$ cat src/rtl/cpu_dbg_pkg.sv
// Shared types and default constants for the cpu run/halt controller.
package cpu_dbg_pkg;

    typedef enum logic [2:0] {
        ST_IDLE  = 3'd0,
        ST_RUN   = 3'd1,
        ST_PAUSE = 3'd2,
        ST_STEP  = 3'd3,
        ST_DONE  = 3'd4
    } run_state_t;

    typedef enum logic [2:0] {
        STAT_NONE    = 3'd0,
        STAT_HALTED  = 3'd1,
        STAT_TIMEOUT = 3'd2,
        STAT_STUCK   = 3'd3,
        STAT_ABORT   = 3'd4
    } run_status_t;

    localparam int unsigned DEF_PC_W        = 64;
    localparam int unsigned DEF_CNT_W       = 32;
    localparam int unsigned DEF_MAX_CYCLES  = 200;
    localparam int unsigned DEF_TRACE_DEPTH = 16;
    localparam int unsigned DEF_STUCK_LIMIT = 8;

endpackage

$ cat src/rtl/cpu_run_ctrl_if.sv
// Control, core-side and observation signals of the run controller.
interface cpu_run_ctrl_if
    import cpu_dbg_pkg::*;
#(
    parameter int unsigned PC_W        = DEF_PC_W,
    parameter int unsigned CNT_W       = DEF_CNT_W,
    parameter int unsigned TRACE_DEPTH = DEF_TRACE_DEPTH
) ();
    localparam int unsigned IDX_W = $clog2(TRACE_DEPTH);

    logic             start;
    logic             pause;
    logic             resume;
    logic             step;
    logic             abort;
    logic             cpu_halted;
    logic [PC_W-1:0]  cpu_pc;
    logic             pc_valid;
    logic             test_halt;
    logic             running;
    logic             done;
    logic [2:0]       status;
    logic [CNT_W-1:0] cycle_count;
    logic [PC_W-1:0]  final_pc;
    logic [IDX_W:0]   trace_count;
    logic [IDX_W-1:0] trace_rd_idx;
    logic [PC_W-1:0]  trace_rd_pc;

    modport master (
        output start, pause, resume, step, abort,
        output cpu_halted, cpu_pc, pc_valid, trace_rd_idx,
        input  test_halt, running, done, status, cycle_count,
        input  final_pc, trace_count, trace_rd_pc
    );

    modport slave (
        input  start, pause, resume, step, abort,
        input  cpu_halted, cpu_pc, pc_valid, trace_rd_idx,
        output test_halt, running, done, status, cycle_count,
        output final_pc, trace_count, trace_rd_pc
    );
endinterface

$ cat src/rtl/pc_trace_buf.sv
// Circular buffer of the most recent retired PCs with a relative read port.
module pc_trace_buf #(
    parameter int unsigned PC_W  = 64,
    parameter int unsigned DEPTH = 16,
    localparam int unsigned IDX_W = $clog2(DEPTH)
) (
    input  logic             clk,
    input  logic             reset,
    input  logic             clear,
    input  logic             wr_en,
    input  logic [PC_W-1:0]  wr_pc,
    input  logic [IDX_W-1:0] rd_idx,
    output logic [IDX_W:0]   count,
    output logic [PC_W-1:0]  rd_pc
);
    logic [PC_W-1:0]  mem [DEPTH];
    logic [IDX_W-1:0] wr_ptr;
    logic [IDX_W-1:0] rd_ptr;

    // Write pointer and saturating fill count.
    always_ff @(posedge clk or posedge reset) begin
        if (reset) begin
            wr_ptr <= '0;
            count  <= '0;
        end else begin
            if (wr_en) begin
                wr_ptr <= wr_ptr + 1'b1;
            end
            if (clear) begin
                count <= '0;
            end else if (wr_en && (count != (IDX_W+1)'(DEPTH))) begin
                count <= count + 1'b1;
            end
        end
    end

    // Entry storage; unwritten entries are masked by count on read.
    always_ff @(posedge clk) begin
        if (wr_en) begin
            mem[wr_ptr] <= wr_pc;
        end
    end

    // Index 0 is the newest entry; indices beyond the fill count read as zero.
    always_comb begin
        rd_ptr = wr_ptr - IDX_W'(1) - rd_idx;
        rd_pc  = '0;
        if ({1'b0, rd_idx} < count) begin
            rd_pc = mem[rd_ptr];
        end
    end
endmodule

$ cat src/rtl/cpu_run_ctrl.sv
// Run/halt controller: gates the core, terminates runs, records status and PC trace.
module cpu_run_ctrl
    import cpu_dbg_pkg::*;
#(
    parameter int unsigned PC_W        = DEF_PC_W,
    parameter int unsigned CNT_W       = DEF_CNT_W,
    parameter int unsigned MAX_CYCLES  = DEF_MAX_CYCLES,
    parameter int unsigned TRACE_DEPTH = DEF_TRACE_DEPTH,
    parameter int unsigned STUCK_LIMIT = DEF_STUCK_LIMIT
) (
    input logic           clk,
    input logic           reset,
    cpu_run_ctrl_if.slave bus
);
    localparam int unsigned SW = $clog2(STUCK_LIMIT + 1);

    run_state_t       state, state_nxt;
    run_status_t      status, status_nxt;
    logic [CNT_W-1:0] cycle_count;
    logic [PC_W-1:0]  final_pc, final_nxt;
    logic [PC_W-1:0]  prev_pc;
    logic [SW-1:0]    stuck_cnt, stuck_nxt;
    logic             active, pc_hit, clear;
    logic             stuck_hit, timeout_hit;

    assign active = (state == ST_RUN) || (state == ST_STEP);
    assign pc_hit = active && bus.pc_valid;
    assign clear  = bus.start && ((state == ST_IDLE) || (state == ST_DONE));

    // Stuck run length including the current PC; a cleared counter restarts at 1
    // even if the PC matches the previous run's last PC.
    always_comb begin
        stuck_nxt = SW'(1);
        if ((stuck_cnt != '0) && (bus.cpu_pc == prev_pc)) begin
            stuck_nxt = stuck_cnt + 1'b1;
        end
        stuck_hit   = bus.pc_valid && (stuck_nxt == SW'(STUCK_LIMIT));
        timeout_hit = (cycle_count == CNT_W'(MAX_CYCLES - 1));
    end

    // Next state, latched status and final PC.
    always_comb begin
        state_nxt  = state;
        status_nxt = status;
        final_nxt  = final_pc;
        case (state)
            ST_IDLE, ST_DONE: begin
                if (bus.start) begin
                    state_nxt  = ST_RUN;
                    status_nxt = STAT_NONE;
                end
            end
            ST_RUN, ST_STEP: begin
                if (bus.cpu_halted || bus.abort || stuck_hit || timeout_hit) begin
                    state_nxt = ST_DONE;
                    final_nxt = bus.pc_valid ? bus.cpu_pc : prev_pc;
                    if (bus.cpu_halted)  status_nxt = STAT_HALTED;
                    else if (bus.abort)  status_nxt = STAT_ABORT;
                    else if (stuck_hit)  status_nxt = STAT_STUCK;
                    else                 status_nxt = STAT_TIMEOUT;
                end else if ((state == ST_STEP) || bus.pause) begin
                    state_nxt = ST_PAUSE;
                end
            end
            ST_PAUSE: begin
                if (bus.abort) begin
                    state_nxt  = ST_DONE;
                    status_nxt = STAT_ABORT;
                    final_nxt  = prev_pc;
                end else if (bus.resume) begin
                    state_nxt = ST_RUN;
                end else if (bus.step) begin
                    state_nxt = ST_STEP;
                end
            end
            default: state_nxt = ST_IDLE;
        endcase
    end

    // State, status and run counters.
    always_ff @(posedge clk or posedge reset) begin
        if (reset) begin
            state       <= ST_IDLE;
            status      <= STAT_NONE;
            final_pc    <= '0;
            cycle_count <= '0;
            stuck_cnt   <= '0;
            prev_pc     <= '0;
        end else begin
            state    <= state_nxt;
            status   <= status_nxt;
            final_pc <= final_nxt;
            if (clear) begin
                cycle_count <= '0;
                stuck_cnt   <= '0;
            end else begin
                if (active) cycle_count <= cycle_count + 1'b1;
                if (pc_hit) stuck_cnt <= stuck_nxt;
            end
            if (pc_hit) prev_pc <= bus.cpu_pc;
        end
    end

    pc_trace_buf #(
        .PC_W  (PC_W),
        .DEPTH (TRACE_DEPTH)
    ) u_trace (
        .clk    (clk),
        .reset  (reset),
        .clear  (clear),
        .wr_en  (pc_hit),
        .wr_pc  (bus.cpu_pc),
        .rd_idx (bus.trace_rd_idx),
        .count  (bus.trace_count),
        .rd_pc  (bus.trace_rd_pc)
    );

    assign bus.test_halt   = !active;
    assign bus.running     = active;
    assign bus.done        = (state == ST_DONE);
    assign bus.status      = status;
    assign bus.cycle_count = cycle_count;
    assign bus.final_pc    = final_pc;
endmodule

$ cat src/flat_wrapper.sv
// flat-port wrapper written by rule: the top's interface ports become plain ports
module cpu_run_ctrl_flat import cpu_dbg_pkg::*;
#(
    parameter int unsigned PC_W        = DEF_PC_W,
    parameter int unsigned CNT_W       = DEF_CNT_W,
    parameter int unsigned MAX_CYCLES  = DEF_MAX_CYCLES,
    parameter int unsigned TRACE_DEPTH = DEF_TRACE_DEPTH,
    parameter int unsigned STUCK_LIMIT = DEF_STUCK_LIMIT
)
  (clk, reset, bus_start, bus_pause, bus_resume, bus_step, bus_abort, bus_cpu_halted, bus_cpu_pc, bus_pc_valid, bus_trace_rd_idx, bus_test_halt, bus_running, bus_done, bus_status, bus_cycle_count, bus_final_pc, bus_trace_count, bus_trace_rd_pc);
  cpu_run_ctrl_if #(.PC_W(PC_W), .CNT_W(CNT_W), .TRACE_DEPTH(TRACE_DEPTH)) bus_i ();
  input logic clk;
  input logic reset;
  input wire logic [$bits(bus_i.start)-1:0] bus_start;
  input wire logic [$bits(bus_i.pause)-1:0] bus_pause;
  input wire logic [$bits(bus_i.resume)-1:0] bus_resume;
  input wire logic [$bits(bus_i.step)-1:0] bus_step;
  input wire logic [$bits(bus_i.abort)-1:0] bus_abort;
  input wire logic [$bits(bus_i.cpu_halted)-1:0] bus_cpu_halted;
  input wire logic [$bits(bus_i.cpu_pc)-1:0] bus_cpu_pc;
  input wire logic [$bits(bus_i.pc_valid)-1:0] bus_pc_valid;
  input wire logic [$bits(bus_i.trace_rd_idx)-1:0] bus_trace_rd_idx;
  output wire logic [$bits(bus_i.test_halt)-1:0] bus_test_halt;
  output wire logic [$bits(bus_i.running)-1:0] bus_running;
  output wire logic [$bits(bus_i.done)-1:0] bus_done;
  output wire logic [$bits(bus_i.status)-1:0] bus_status;
  output wire logic [$bits(bus_i.cycle_count)-1:0] bus_cycle_count;
  output wire logic [$bits(bus_i.final_pc)-1:0] bus_final_pc;
  output wire logic [$bits(bus_i.trace_count)-1:0] bus_trace_count;
  output wire logic [$bits(bus_i.trace_rd_pc)-1:0] bus_trace_rd_pc;
  assign bus_i.start = bus_start;
  assign bus_i.pause = bus_pause;
  assign bus_i.resume = bus_resume;
  assign bus_i.step = bus_step;
  assign bus_i.abort = bus_abort;
  assign bus_i.cpu_halted = bus_cpu_halted;
  assign bus_i.cpu_pc = bus_cpu_pc;
  assign bus_i.pc_valid = bus_pc_valid;
  assign bus_i.trace_rd_idx = bus_trace_rd_idx;
  assign bus_test_halt = bus_i.test_halt;
  assign bus_running = bus_i.running;
  assign bus_done = bus_i.done;
  assign bus_status = bus_i.status;
  assign bus_cycle_count = bus_i.cycle_count;
  assign bus_final_pc = bus_i.final_pc;
  assign bus_trace_count = bus_i.trace_count;
  assign bus_trace_rd_pc = bus_i.trace_rd_pc;
  cpu_run_ctrl #(.PC_W(PC_W), .CNT_W(CNT_W), .MAX_CYCLES(MAX_CYCLES), .TRACE_DEPTH(TRACE_DEPTH), .STUCK_LIMIT(STUCK_LIMIT)) u_core (.clk(clk), .reset(reset), .bus(bus_i));
endmodule
$ cat config.mk
export PLATFORM = asap7
export DESIGN_NAME = cpu_run_ctrl_flat
export DESIGN_NICKNAME = d
export VERILOG_FILES = /design/src/rtl/cpu_dbg_pkg.sv /design/src/rtl/cpu_run_ctrl_if.sv /design/src/rtl/pc_trace_buf.sv /design/src/rtl/cpu_run_ctrl.sv /design/src/flat_wrapper.sv
export SDC_FILE = /design/constraint.sdc
export NUM_CORES = 1
export LEC_CHECK = 0
export BUFFER_PORTS_ARGS = -buffer_cell BUFx4_ASAP7_75t_R
export CAP_MARGIN = 20
export CORE_MARGIN = 2.5
export CORE_UTILIZATION = 53
export CORNER = TC
export DETAILED_ROUTE_END_ITERATION = 6
export MAX_ROUTING_LAYER = M5
export PLACE_DENSITY = 0.71
export SYNTH_ARGS = -nofsm -noshare
export SYNTH_HDL_FRONTEND = slang
export SYNTH_SLANG_ARGS = --single-unit
$ cat constraint.sdc
# times in ps, capacitances in fF
create_clock -name clk -period 750 [get_ports clk]
set_clock_uncertainty 20 [all_clocks]
set_input_delay 112.5 -clock clk [delete_from_list [all_inputs] [get_ports clk]]
set_output_delay 112.5 -clock clk [all_outputs]
set_load 1 [all_outputs]
======== Word-level counts from Yosys, hierarchy flattened ========
Memory sizes are Yosys's and may differ from the RTL's.
Index checks and enable logic that the tools add are counted.
storage, ports and cells
  bits in registers ....................... 179
  bits in latches ......................... 0
  bits in writable memories ............... 1024
  bits in read-only memories .............. 0
  input bits .............................. 77
  output and inout port bits .............. 171
  word-level logic and storage cells ...... 81
  memories kept ........................... 1
operators by class
  $add $sub $neg .......................... 6
  $mul .................................... 0
  divide/modulo/power cells ............... 0
  $lt $le $gt $ge ......................... 1
  equal/unequal tests ..................... 13
  shift operators ......................... 0
  multiplexer cells ....................... 28
  bitwise gates (word level) .............. 0
  reduce and logical (&&, ||, !) cells .... 24
memory list
  name                depth  width  read ports  clocked after memory_dff  wr ports  line                text
  u_core.u_trace.mem  16     64     1           0                         1         pc_trace_buf.sv:16  logic [PC_W-1:0] mem [DEPTH];
operator list
  kind                                                   count
  two-way mux 64 bit                                     4
  one-hot mux 64 bit (2 select lines)                    1
  equality test 64 bit                                   1
  two-way mux 32 bit                                     2
  two-way mux 3 bit                                      11
  adder 32 x 1 -> 32 bit (second input constant)         1
  equality test 32 x 8 -> 1 bit (second input constant)  1
  one-hot mux 3 bit (3 select lines)                     2
  two-way mux 4 bit                                      3
  two-way mux 5 bit                                      2
  adder 4 x 1 -> 4 bit (second input constant)           2
  nonzero test 2 bit                                     4
  equality test 3 x 2 -> 1 bit (second input constant)   2
  logical OR 1 bit                                       6
  AND reduction 3 bit                                    2
  adder 5 x 1 -> 5 bit (second input constant)           1
  logical AND 1 bit                                      5
  < comparator 4 x 5 -> 1 bit                            1
  inequality test 5 bit (second input constant)          1
  equality test 4 bit (second input constant)            1
  inequality test 2 bit (second input constant)          2
  inequality test 4 bit (second input constant)          1
  AND reduction 4 bit                                    1
  nonzero test 4 bit                                     1
  other kinds (11)                                       14

======== Longest topological paths before layout ========
Gate-level depths: netlist of the first run.
  word-level depth ........................ 10
  mapped depth ............................ 11
  gate-level depth less buffers ........... 8

======== Cells and area by module ========
Synthesis of the first run repeated with hierarchy kept, for this count alone.
unflattened totals
  cell total of the unflattened synthesis .. 6238
  area, all modules ....................... 831.483 um^2
by module, submodules not included
  module        instances  cells each  area each (um^2)  sequential area each (um^2)
  pc_trace_buf  1          5257        688.526           302.010
  cpu_run_ctrl  1          981         142.957           64.444

======== Worst setup path after synthesis of the first run ========
No wires, ideal clock.
  kind .................................... input port to output port
  start point ............................. in bus_trace_rd_idx[0]
  end point ............................... out bus_trace_rd_pc[32]
  arrival time ............................ 417.5 ps
  required time ........................... 617.5 ps
  slack ................................... 200.0 ps
  stages on the path ...................... 9
  path buffers ............................ 2
  cells stage by stage .................... NOR2x1 FAx1 INVx1 BUFx2 BUFx2 OA211x2 OR3x1 OA211x2 OA21x2
on the way
  word-level cells in the longest chain between the ends .. 3
  elaborated cells on any way between the ends .. 4
  those cells by class .................... 1 x add/sub; 1 x order compare; 1 x mux; 1 x memory
ends and longest elaborated chain
  element                 line                text
  from (decl)             flat_wrapper.sv:22  input wire logic [$bits(bus_i.trace_rd_idx)-1:0] bus_trace_rd_idx;
  subtractor 4 bit        pc_trace_buf.sv:46  rd_ptr = wr_ptr - IDX_W'(1) - rd_idx;
  memory (16 x 64 bit)    --
  two-way mux 64 bit (*)  pc_trace_buf.sv:48  if ({1'b0, rd_idx} < count) begin
  to (decl)               flat_wrapper.sv:30  output wire logic [$bits(bus_i.trace_rd_pc)-1:0] bus_trace_rd_pc;
Mark *: on every way between the ends. The rest lies on a longest branch, timed or not.

======== Worst setup path in the final report of the first run ========
  start point ............................. reg u_core.u_trace.wr_ptr[1]
  end point ............................... out bus_trace_rd_pc[36]
on the way
  word-level cells in the longest chain between the ends .. 4
ends and longest elaborated chain
  element                    line                text
  from (decl)                pc_trace_buf.sv:17  logic [IDX_W-1:0] wr_ptr;
  from (signal assigned)     pc_trace_buf.sv:27  wr_ptr <= wr_ptr + 1'b1;
  subtractor 4 x 1 -> 4 bit  pc_trace_buf.sv:46
  subtractor 4 bit           pc_trace_buf.sv:46
  memory (16 x 64 bit)       --
  two-way mux 64 bit         pc_trace_buf.sv:48
Every way passes these cells.

==> summary by stage, run 1 <==
CTS
After clock tree synthesis, the clock-pin slew on the worst setup and hold paths is 18 ps. The later-pin clock latency in the skew report is 108 ps. Clock tree synthesis found a total of 1,203 sinks. The number of buffers on the longest clock path is 3.

The clock root buffer is BUFx8. The count of instances resized after the clock tree is built is 0. The maximum level of the CTS H-tree is 3.

The number of clock buffers added by TritonCTS is 67. TritonCTS built the clock tree.

Synthesis
The gate count of the mapped netlist is 6,536. The synthesized area per cell is 0.130 sq um. The count of synthesis-stage warnings from yosys is 1.

Summing every instance area after synthesis gives 848 sq um. In this run, synthesis produced a sequential element count of 1,203. The count of different cell masters after synthesis is 35.

The portion of the post-synthesis area used by sequential elements is 0.432.

STA
The max-slew violation total from the final report is 0. The highest achievable clock rate is 1350 MHz. After layout, the minimum clock period comes to 739 ps. The worst relative slew slack is 0.0208. The final-report hold violation count is 0.

The part of the cycle the worst path needs is 0.986. Setup total negative slack on the finished layout was measured at 0 ps. At the pin with the least slew margin, the transition time is 313 ps.

The final count of negative-setup-slack endpoints is 0. The tightest hold path in the finished design has a slack of 16.6 ps. Setup repair after global routing left no endpoint under its margin.

Placed design
The global placer's final weighted congestion is 0.637. The area of placed instances is 857 sq um. The wire-length estimate of the detail-placed layout is 13.3 mm. The placed cell count is 6,818.

The number of buffers added on ports is 247.

Critical path
Traced cell by cell, the critical path runs through INVx1 > FAx1 > BUFx6f > INVx4 > BUFx10 > OA211x2 > OR3x1 > OA211x2 > OA21x2 > BUFx4. The most numerous cell on the critical path is OA211x2. The critical path class is reg2out. The top fanout value on the critical path is 62. The worst reg-to-reg path cell count is 7. The arrival time of data at the critical path endpoint is 607 ps. The cell class contributing the biggest share of worst-path delay is buffers and inverters. The number of buffers and inverters on the critical path is 5.

The largest individual stage delay along the critical path comes from the cell OA211x2. In this run the critical register-to-register path is launched from u_core.state[0]$_DFFE_PP0P_. The kind of launch point of the worst setup path is a register. The critical path's largest stage delay is 68 ps. The worst endpoint required time is 618 ps. The type of element capturing the critical path is an output pin. The source of the critical timing path is u_core.u_trace.wr_ptr[1]$_DFFE_PP0P_. The total number of cells along the worst setup path is 10.

Job
Max-cap violations in this run came to 0.

Drt
Using the TritonRoute via totals, the vias-per-cell ratio works out to 8.45. The average routed wire per standard cell is 3.04 um. Detailed routing inserted a total of 58,643 vias. The sum of routed wire length over all layers is 21.1 mm.

The count of routing violations after the opening detailed-route iteration is 1,681. The first-pass iteration count of the detailed router is 4. The count of antenna-violating nets left after detailed routing is 0. The remaining design rule violation count is 0.

Finish
The layout overhead on the synthesized area is 4.50%. The net count of the finished layout is 6,604. Once layout is complete, the cells apart from fillers number 6,941.

For this run, the share of the core covered by cells in the final layout is 0.559. The post-route cell area is 886 sq um. The most common library cell in the layout ignoring fill and taps is DFFHQNx1. The share of layout cells above drive strength 1 is 0.301.

Fill cells in the final layout number 8,030. The repair_antennas step left the layout with diodes totalling 0. In the layout the commonest cells are 1,024 x DFFHQNx1, 935 x AO21x1, 665 x NAND2x1, 616 x OA21x2, 530 x NOR2x1.

Power and ir drop
The total power divided by cell area is 11,200 nW/um^2. The logic gate share of total power is 0.472. The worst IR drop on VDD is 6240 uV. The power spent charging and discharging nets is 3.41 mW. The proportion of power drawn by flip-flops and latches is 0.385. The analysis attributes to cell leakage a power of 790 nW. The internal power of the cells totals 6.52 mW. The clock share of power is 0.143. The fraction of power spent switching nets is 0.344.

Floorplan
The die height is 45.0 um. The horizontal die dimension is 45.0 um. The initial cell density of the core is 0.535.

Pin placement for this block handled 248 I/O pins. The floorplan has 147 rows. The die covers 2020 sq um. The core region area is 1580 sq um.

Global routing
The residual overflow from global routing is 0. The wire length of the first global-routing pass is 30.6 mm. In the global route stage, overall resource usage came out at 0.157. Entering global routing, the biggest net connects 103 pins. The number of global-route vias before repair is 49,864.

Min path
The worst hold path class is in2reg. The hold path startpoint is bus_pause. The worst hold path was traced through 3 stages.

Status
The flow ran to the end, and the final reports show no timing, DRC or antenna violations.
## final cells by class
type	count	area, sq um	share of cell area
multi-input combinational	4272	413	0.466
sequential	1203	366	0.414
timing repair buffer	386	41.9	0.0473
clock buffer	102	26.2	0.0296
inverter	416	18.4	0.0207
tap	368	10.7	0.0121
tie	179	7.83	0.00884
clock inverter	15	1.63	0.00184
## flip-flops by register name, summed over array words and instances, names as in the netlist
register	flops
u_core.bus.cycle_count	32
u_core.bus.status	3
u_core.prev_pc	64
u_core.u_trace.wr_ptr	4
u_core.state	3
u_core.stuck_cnt	4
u_core.u_trace.mem	1024
u_core.bus.final_pc	64
u_core.u_trace.count	5
## per-stage QoR
stage | setup WS, ps | power (mW)
after floorplan | 129 | 7.89
after global placement | 97.0 | 8.49
after detailed placement | 96.6 | 8.52
after CTS | 1.46 | 9.90
after global routing | 1.44 | 10.2
final | 10.5 | 9.93
## power by group through the flow
stage	logic (mW)	clock network [mW]	registers, mW
after floorplan	4.06	0	3.83
after detailed placement	4.62	0	3.89
after CTS	4.64	1.43	3.83
after global placement	4.60	0	3.89
after global routing	4.87	1.48	3.86
final	4.68	1.42	3.82
## worst register-to-register path: cells and delay by family (launching register included)
| kind | cells | stage delay, ps |
|---|---|---|
| AND/OR/NAND/NOR | 4 | 302 |
| buffers and inverters | 2 | 95 |
| AO/OA/AOI/OAI | 1 | 26 |
| flip-flops | 1 | 87 |
## per-layer routing
metal / wire (um) / global-route usage / share of wire / vias to the layer above
M1: - / - / - / 21515
M2: 8110 / 0.294 / 0.38 / 32974
M3: 9740 / 0.235 / 0.46 / 3835
M4: 2830 / 0.0416 / 0.13 / 319
M5: 445 / 0.0192 / 0.021 / 0
M6: 0 / - / 0 / 0
M7: 0 / - / 0 / -
## path summary, 6_finish.rpt
| kind | end | slack (ps) |
|---|---|---|
| setup / recovery | bus_trace_rd_pc[36] | 11 |
| min in group asynchronous | u_core.bus.final_pc[50]$_DFFE_PP0P_ | 25 |
| max in group asynchronous | u_core.bus.final_pc[13]$_DFFE_PP0P_ | 508 |
| hold / removal | u_core.state[0]$_DFFE_PP0P_ | 17 |
| setup reg to reg | u_core.u_trace.mem[0][36]$_DFFE_PP_ | 208 |
| hold reg to reg | u_core.bus.final_pc[42]$_DFFE_PP0P_ | 37 |
## cell families (layout without fill, tap and decap cells)
| family | count (synthesis) | after routing | share of synthesized area |
|---|---|---|---|
| other | 1 | 179 | 0.0000516 |
| adder cells (fa/ha/maj) | 5 | 5 | 0.000946 |
| buffers and inverters | 1060 | 919 | 0.0807 |
| flip-flops | 1203 | 1203 | 0.432 |
| AO/OA/AOI/OAI | 2233 | 2233 | 0.267 |
| XOR/XNOR | 86 | 86 | 0.0168 |
| AND/OR/NAND/NOR | 1948 | 1948 | 0.202 |
## synth_stat cells, drive strengths merged
cell,instances,area [sq um]
TIEHI,1,0.0437
DFFASRHQN,179,67.9
OAI22,66,9.62
XOR2,65,10.9
AO211,2,0.467
AND2,315,27.6
OR4,14,1.43
NAND2,665,58.2
FA,2,0.408
AOI21,131,15.3
OA21,616,62.9
OA211,425,49.6
XNOR2,21,3.37
OR2,56,4.90
AND4,21,2.16
INV,416,18.2
AND5,11,1.28
DFFHQN,1024,299
BUF,644,50.2
OR3,167,14.6
AND3,165,14.4
NOR2,530,46.4
OR5,4,0.467
AOI211,1,0.175
MAJ,3,0.394
OAI21,57,6.65
AO21,935,81.8
## timing repair
item	4_1_cts	5_1_grt
hold buffers	1	0
endpoints found under the hold margin	7	0
setup buffers	0	4
endpoints found under the setup margin	0	48
Power figures use the tool's default switching activity.
==> run 2: changes to the inputs <==
Settings changed: CTS_BUF_LIST set to BUFx8_ASAP7_75t_R.
==> run 2 against run 1 <==
  * First-iteration DRC count decreased by 6.2%
  * Cell count up 2.1%
  * Flip-flop and latch count did not move
  * Combinational power about the same
  * Clock-buffer cell count grew 80
  * Critical path type unchanged
==> summary by stage, run 2 (same netlist as run 1, synthesis figures left out) <==
Finish
The utilization of the core after routing is 0.564. The most common library cell in the layout ignoring fill and taps is DFFHQNx1. The flip-flop count of the largest register, all copies and words added is 1,024. The antenna diode instance count is 0. The multi-input combinational cells in the finished layout cover a total of 413 sq um. The library cells used most frequently in the layout, excluding fill and tap cells, are 1,024 x DFFHQNx1, 935 x AO21x1, 665 x NAND2x1, 616 x OA21x2, 530 x NOR2x1. The layout overhead on the synthesized area is 5.45%. The area of all sequential standard cells is 366 sq um.

After the last flow step, the layout net total stands at 6,684. The share of layout cells above drive strength 1 is 0.307. The finished cells cover 894 sq um. The number of fillers in the final layout is 8,126. Ranked by flip-flop count, first place goes to u_core.u_trace.mem. The count of non-filler cells in the finished layout is 7,084. In the final layout, the registers with the most flip-flops are u_core.u_trace.mem: 1024 flops, u_core.bus.final_pc: 64 flops, u_core.prev_pc: 64 flops.

Critical path
The most numerous cell on the critical path is OA211x2. The cell class contributing the biggest share of worst-path delay is compound AO/OA/AOI/OAI gates. Traced cell by cell, the critical path runs through INVx1 > FAx1 > BUFx6f > BUFx10 > OA211x2 > OR3x1 > OA211x2 > OA21x2 > BUFx4. The top fanout value on the critical path is 88. The worst endpoint required time is 618 ps. The type of element capturing the critical path is an output pin. The number of buffers and inverters on the critical path is 4. The setup slack of the worst register-to-register path is 206 ps. For this design, the slowest cell found on the critical path is OA211x2.

STA puts the critical path data arrival time at 599 ps. The kind of launch point of the worst setup path is a register. The critical path's largest stage delay is 85 ps. The critical path class is reg2out.

STA
Adding up every negative setup slack in the final design gives 0 ps. The final count of negative-setup-slack endpoints is 0. For the pin with the worst max-slew slack, the measured transition is 292 ps.

Dividing the final minimum period by the clock period gives 0.975. The final critical path time including I/O delays and setup is 732 ps. The max-slew violation total from the final report is 0. The worst relative slew slack is 0.0862. In the post-route analysis, the smallest setup slack over all paths is 18.5 ps. Derived from the worst setup path, the maximum achievable clock frequency is 1370 MHz. Setup repair after global routing left no endpoint under its margin. Hold is met by 13.3 ps. The final-report hold violation count is 0.

Global routing
The total overflow left after global routing is 0. In the global route stage, overall resource usage came out at 0.159. The maximum number of pins on one net before global-route repair is 103. The first global-routing pass estimated 30.9 mm of wire. The number of global-route vias before repair is 50,740.

Drt
The number of vias per cell is 8.33. The sum of routed wire length over all layers is 21.3 mm. The remaining design rule violation count is 0.

The average routed wire per standard cell is 3.00 um. After the first detailed-routing iteration, the DRC count stood at 1,576. The routed layout has 58,983 vias. The count of antenna-violating nets left after detailed routing is 0. The first TritonRoute pass finished after 4 iterations.

Floorplan
248 I/O pins were placed. In this run the vertical extent of the chip is 45.0 um. The number of rows in the core area is 147. The initial utilization of the core area, before any placement, comes to 0.535. The die is 45.0 um wide.

The core region is 1580 sq um. The floorplan step defined a die boundary enclosing 2020 sq um.

CTS
The later-pin clock latency in the skew report is 112 ps. The total number of clock tree sinks is 1,203. The number of buffers on the longest clock path is 3. The TritonCTS clock tree is done.

The maximum level of the CTS H-tree is 4. The number of buffers created by CTS is 148. The clock-pin slew on the worst setup and hold paths is 16 ps. The clock root buffer is BUFx8.

Placed design
The detailed placer's ending HPWL is 13.3 mm. The number of placed instances, taps included, is 6,818. In this run the tool buffered the top-level ports with 247 buffer cells. Before CTS, the worst setup slack after placement is 96.6 ps. The area of placed instances is 857 sq um. Routability-driven placement finished with a final weighted congestion of 0.637.

Status
The run finished with clean final reports.

Power and ir drop
The total design power is 10.1 mW. The analysis attributes to cell leakage a power of 795 nW. Dividing total power by cell area gives a power density of 11,200 nW/um^2.

The worst-case IR drop observed on VDD is 5990 uV.

Min path
The tightest min-delay check is of the in2reg type.

Job
Max-cap violations in this run came to 0.
[run 2: final timing paths]
path | start | endpoint | cells past startpoint
setup / recovery | u_core.u_trace.wr_ptr[1]$_DFFE_PP0P_ | bus_trace_rd_pc[33] | 9
hold / removal | bus_pause | u_core.state[0]$_DFFE_PP0P_ | 3
setup reg to reg | u_core.state[0]$_DFFE_PP0P_ | u_core.u_trace.mem[0][36]$_DFFE_PP_ | 7
hold reg to reg | u_core.bus.final_pc[42]$_DFFE_PP0P_ | u_core.bus.final_pc[42]$_DFFE_PP0P_ | 1
max in group asynchronous | reset | u_core.prev_pc[19]$_DFFE_PP0P_ | 4
min in group asynchronous | reset | u_core.bus.final_pc[53]$_DFFE_PP0P_ | 3
[run 2: layout make-up]
class | count | area share
clock buffer | 182 | 0.0356
timing repair buffer | 385 | 0.0468
inverter | 416 | 0.0205
multi-input combinational | 4272 | 0.462
tap | 368 | 0.0120
sequential | 1203 | 0.410
clock inverter | 79 | 0.00450
tie | 179 | 0.00876
[run 2: repair_timing]
item,CTS,global route
resized for setup,1,0
endpoints found under the hold margin,20,0
hold buffers,1,0
pin swaps,0,10
setup endpoints to repair,4,53
setup buffers,1,2
[run 2: layer usage]
metal | track usage | vias to the layer above | wire (um)
M7 | - | - | 0
M6 | - | 0 | 0
M5 | 0.0226 | 0 | 532
M4 | 0.0453 | 418 | 2890
M3 | 0.235 | 3835 | 9750
M2 | 0.295 | 32990 | 8100
M1 | - | 21740 | -
[run 2: report_power, final]
part | internal [mW] | total [mW] | switching [mW]
Sequential | 3.29 | 3.83 | 0.541
Combinational | 2.50 | 4.68 | 2.18
Clock | 0.839 | 1.54 | 0.700
Total | 6.63 | 10.1 | 3.43
[run 2: worst register-to-register path, stage by stage (launching register included)]
cell and delay [ps]:
DFFASRHQNx1 86, INVx2 29, AND3x1 73, AND3x1 87, AND2x2 87, BUFx3 66, NOR2x1 59, AO21x1 26
==> run 3: changes to the inputs <==
Settings changed: ABC_AREA set to 1.
==> run 3 against run 2 <==
  * Synthesized cell count fell by 1.5%
  * Critical path type unchanged
  * Highest routed layer unchanged
  * Sequential power hardly changed
  * Via count shrank 2.2%
==> summary by stage, run 3 <==
Drt
After detailed routing, the number of vias per cell comes to 8.25. The sum of routed wire length over all layers is 20.6 mm. In this run the remaining antenna-violating nets after routing total 0. Wire segments on M3 add up to 9.33 mm in the final route. After detailed routing, the number of remaining DRC violations is 0.

The first-pass iteration count of the detailed router is 5. The length of routed M4 wiring is 2.69 mm. The via count of the routed design is 57,676. The total routed wire length on the M2 layer is 8.10 mm.

Dividing the detail-routed wire length by the instance count gives 2.94 um. The count of routing violations after the opening detailed-route iteration is 1,288.

STA
The sum of negative setup slack is 0 ps. Of the available clock period, the critical path in the final layout requires 0.962. The transition at the pin with the smallest max-transition slack is 294 ps. Subtracting the final worst setup slack from the clock period gives 722 ps. Setup repair after global routing left no endpoint under its margin. The worst relative slew slack is 0.0798. The worst-case hold slack is 15.6 ps. The max-slew violation total from the final report is 0.

Based on the critical path, the design can be clocked at up to 1390 MHz. Setup violations remaining at the end of the flow were counted as 0. The final-report hold violation count is 0.

Critical path
The setup slack of the worst register-to-register path is 226 ps. The worst endpoint required time is 618 ps. The endpoint identified for the worst register-to-register timing path is u_core.u_trace.mem[7][53]$_DFFE_PP_. The arrival time of data at the critical path endpoint is 589 ps. Measured in cells, the most critical reg-to-reg path has a length of 8. The worst setup path is captured at an output pin.

The startpoint of the worst register-to-register path is u_core.state[0]$_DFFE_PP0P_. The kind of launch point of the worst setup path is a register. The top fanout value on the critical path is 100.

The setup path with the least slack is of type reg2out.

Floorplan
The core region area is 1550 sq um. The die height is 44.6 um. For this configuration, the core starts out at a cell density of 0.537. Pin placement for this block handled 248 I/O pins. The die outline area is 1990 sq um.

In this run the horizontal extent of the chip is 44.6 um. The number of rows in the core area is 145.

CTS
TritonCTS created 145 clock buffers. TritonCTS built the clock tree. CTS built an H-tree with a depth of 4. The clock-pin slew on the worst setup and hold paths is 16 ps. Clock latency on the worst-skew pair, taken at its later pin, is 110 ps. The total number of clock tree sinks is 1,203. The post-cts hold buffer count is 0.

The clock root buffer is BUFx8. The number of buffers on the longest clock path is 3.

Power and ir drop
IR analysis of the VDD net gives a maximum drop of 6000 uV. The analysis attributes to cell leakage a power of 712 nW. The total power divided by cell area is 11,800 nW/um^2.

Synthesis
The most used flip-flop cell after synthesis is DFFHQNx1. The synthesized design contains 1,203 register bits. The cell with the most instances after synthesis is AO21x1. Averaged over all synthesized cells, the footprint is 0.129 sq um.

The count of synthesis-stage warnings from yosys is 1. By area the synthesized netlist is led by DFFHQNx1 36%, AO21x1 23%, NOR2x1 12%, DFFASRHQNx1 8.2%, BUFx2 5.4%. The area share of the largest cell type after synthesis is 0.359. DFFHQNx1 takes more of the synthesized area than any other cell.

The portion of the post-synthesis area used by sequential elements is 0.441. For this run, asynchronously set or reset flops after synthesis account for 0.149. The commonest cells after synthesis are 2,212 x AO21x1, 1,170 x NOR2x1, 1,024 x DFFHQNx1, 614 x BUFx2, 219 x NAND2x1. The gate count of the mapped netlist is 6,435. Summing every instance area after synthesis gives 831 sq um.

The count of different cell masters after synthesis is 32.

Finish
The largest registers in the layout are u_core.u_trace.mem: 1024 flops, u_core.bus.final_pc: 64 flops, u_core.prev_pc: 64 flops. The library cells used most frequently in the layout, excluding fill and tap cells, are 2,212 x AO21x1, 1,170 x NOR2x1, 1,024 x DFFHQNx1, 248 x BUFx4, 219 x NAND2x1. 0 antenna diodes ended up in the layout.

Compared with the post-synthesis result, the final layout area differs by 6.22%. Of the cells placed in the final design, the portion with a size suffix greater than 1 is 0.158. The finished layout holds 6,993 standard cells, fillers aside.

The flip-flop count of the largest register, all copies and words added is 1,024. The net count of the finished layout is 6,595. The most flop-heavy register is u_core.u_trace.mem. After filler insertion, the fill cell instance count of the layout stands at 8,079.

The most common library cell in the layout ignoring fill and taps is AO21x1.

Placed design
In this run the tool buffered the top-level ports with 247 buffer cells. After detailed placement, the design holds a cell count of 6,725. Detailed placement finished with a half-perimeter wire length of 12.6 mm. Routability-driven placement finished with a final weighted congestion of 0.619.

Job
The number of max-cap violations is 0.

Global routing
The first global-routing pass estimated 30.1 mm of wire. Entering global routing, the biggest net connects 118 pins. The number of global-route vias before repair is 50,360. The overall track demand over capacity in global routing is 0.155. The total overflow left after global routing is 0.

Min path
The tightest min-delay check is of the in2async type.

Status
The run finished with clean final reports.
==> run 3: cell count changes after synthesis, moves of 55 or more <==
cell,before,now
OR2x2,56,1
OAI22x1,66,0
AND2x2,315,147
OA211x2,425,118
NOR2x1,530,1170
AO21x1,935,2212
INVx1,414,158
OA21x2,616,81
AND3x1,165,59
NAND2x1,665,219
NAND3x1,0,73
OR3x1,167,73
==> run 3: kinds of logic (layout without fill, tap and decap cells) <==
kind of cell | count (synthesis) | count (layout) | synth area share
XOR/XNOR | 94 | 94 | 0.0181
adder cells (fa/ha/maj) | 4 | 4 | 0.000807
other | 1 | 179 | 0.0000526
AO/OA/AOI/OAI | 2572 | 2572 | 0.282
AND/OR/NAND/NOR | 1770 | 1770 | 0.194
buffers and inverters | 791 | 808 | 0.0646
flip-flops | 1203 | 1203 | 0.441
==> run 3: power by group <==
| part | internal [mW] | switching [mW] | leakage, nW | total, mW |
|---|---|---|---|---|
| logic | 2.69 | 2.34 | 407 | 5.03 |
| registers | 3.28 | 0.555 | 258 | 3.84 |
| clock network | 0.840 | 0.697 | 46.6 | 1.54 |
| total | 6.81 | 3.59 | 712 | 10.4 |
==> run 3: per-stage QoR <==
stage	power [mW]	util	area [sq um]	setup slack [ps]
after floorplan	8.17	-	839	129
after global placement	8.83	0.547	846	18.5
after detailed placement	8.86	0.547	846	13.3
after CTS	10.4	0.570	882	1.20
after global routing	10.7	0.571	883	6.31
final	10.4	0.571	883	28.3
==> run 3: final cells by class <==
class	count	area (sq um)	area share
clock inverter	79	4.13	0.00467
tie	179	7.83	0.00887
tap	363	10.6	0.0120
clock buffer	182	31.8	0.0361
timing repair buffer	389	43.7	0.0495
sequential	1203	366	0.415
multi-input combinational	4440	411	0.466
inverter	158	7.39	0.00837
==> run 3: timing repair <==
action | 4_1_cts | 5_1_grt
gates cloned | 0 | 1
setup buffers | 2 | 3
gates resized for setup | 0 | 6
pin swaps | 1 | 1
setup endpoints to repair | 64 | 55
==> run 3: worst max-delay path, cell delays in order (launching register included) <==
cell	delay, ps
DFFASRHQNx1	81
NOR2x2	25
NOR2x2	22
BUFx6f	34
BUFx10	45
AO21x1	55
AO21x1	23
OA211x2	35
OR3x1	31
AOI21x1	19
BUFx4	30
==> run 3: how the worst max path moves through the flow <==
stage / cells after the start / slack, ps / end / from
final: 10 / 28 / bus_trace_rd_pc[18] / u_core.u_trace.wr_ptr[0]$_DFFE_PP0P_
after global routing: 11 / 6 / bus_trace_rd_pc[39] / u_core.u_trace.wr_ptr[0]$_DFFE_PP0P_
after CTS: 11 / 1 / bus_trace_rd_pc[15] / u_core.u_trace.wr_ptr[0]$_DFFE_PP0P_
after detailed placement: 11 / 13 / bus_trace_rd_pc[39] / bus_trace_rd_idx[0]
after global placement: 11 / 19 / bus_trace_rd_pc[39] / bus_trace_rd_idx[0]
after floorplan: 1 / 129 / u_core.bus.cycle_count[0]$_DFFE_PP0P_ / reset
==> run 3: metal layers <==
metal	up-vias	track usage	part of all wire
M1	21555	-	-
M2	32049	0.295	0.39
M3	3730	0.227	0.45
M4	342	0.0416	0.13
M5	0	0.0207	0.022
M6	0	-	0
M7	-	-	0
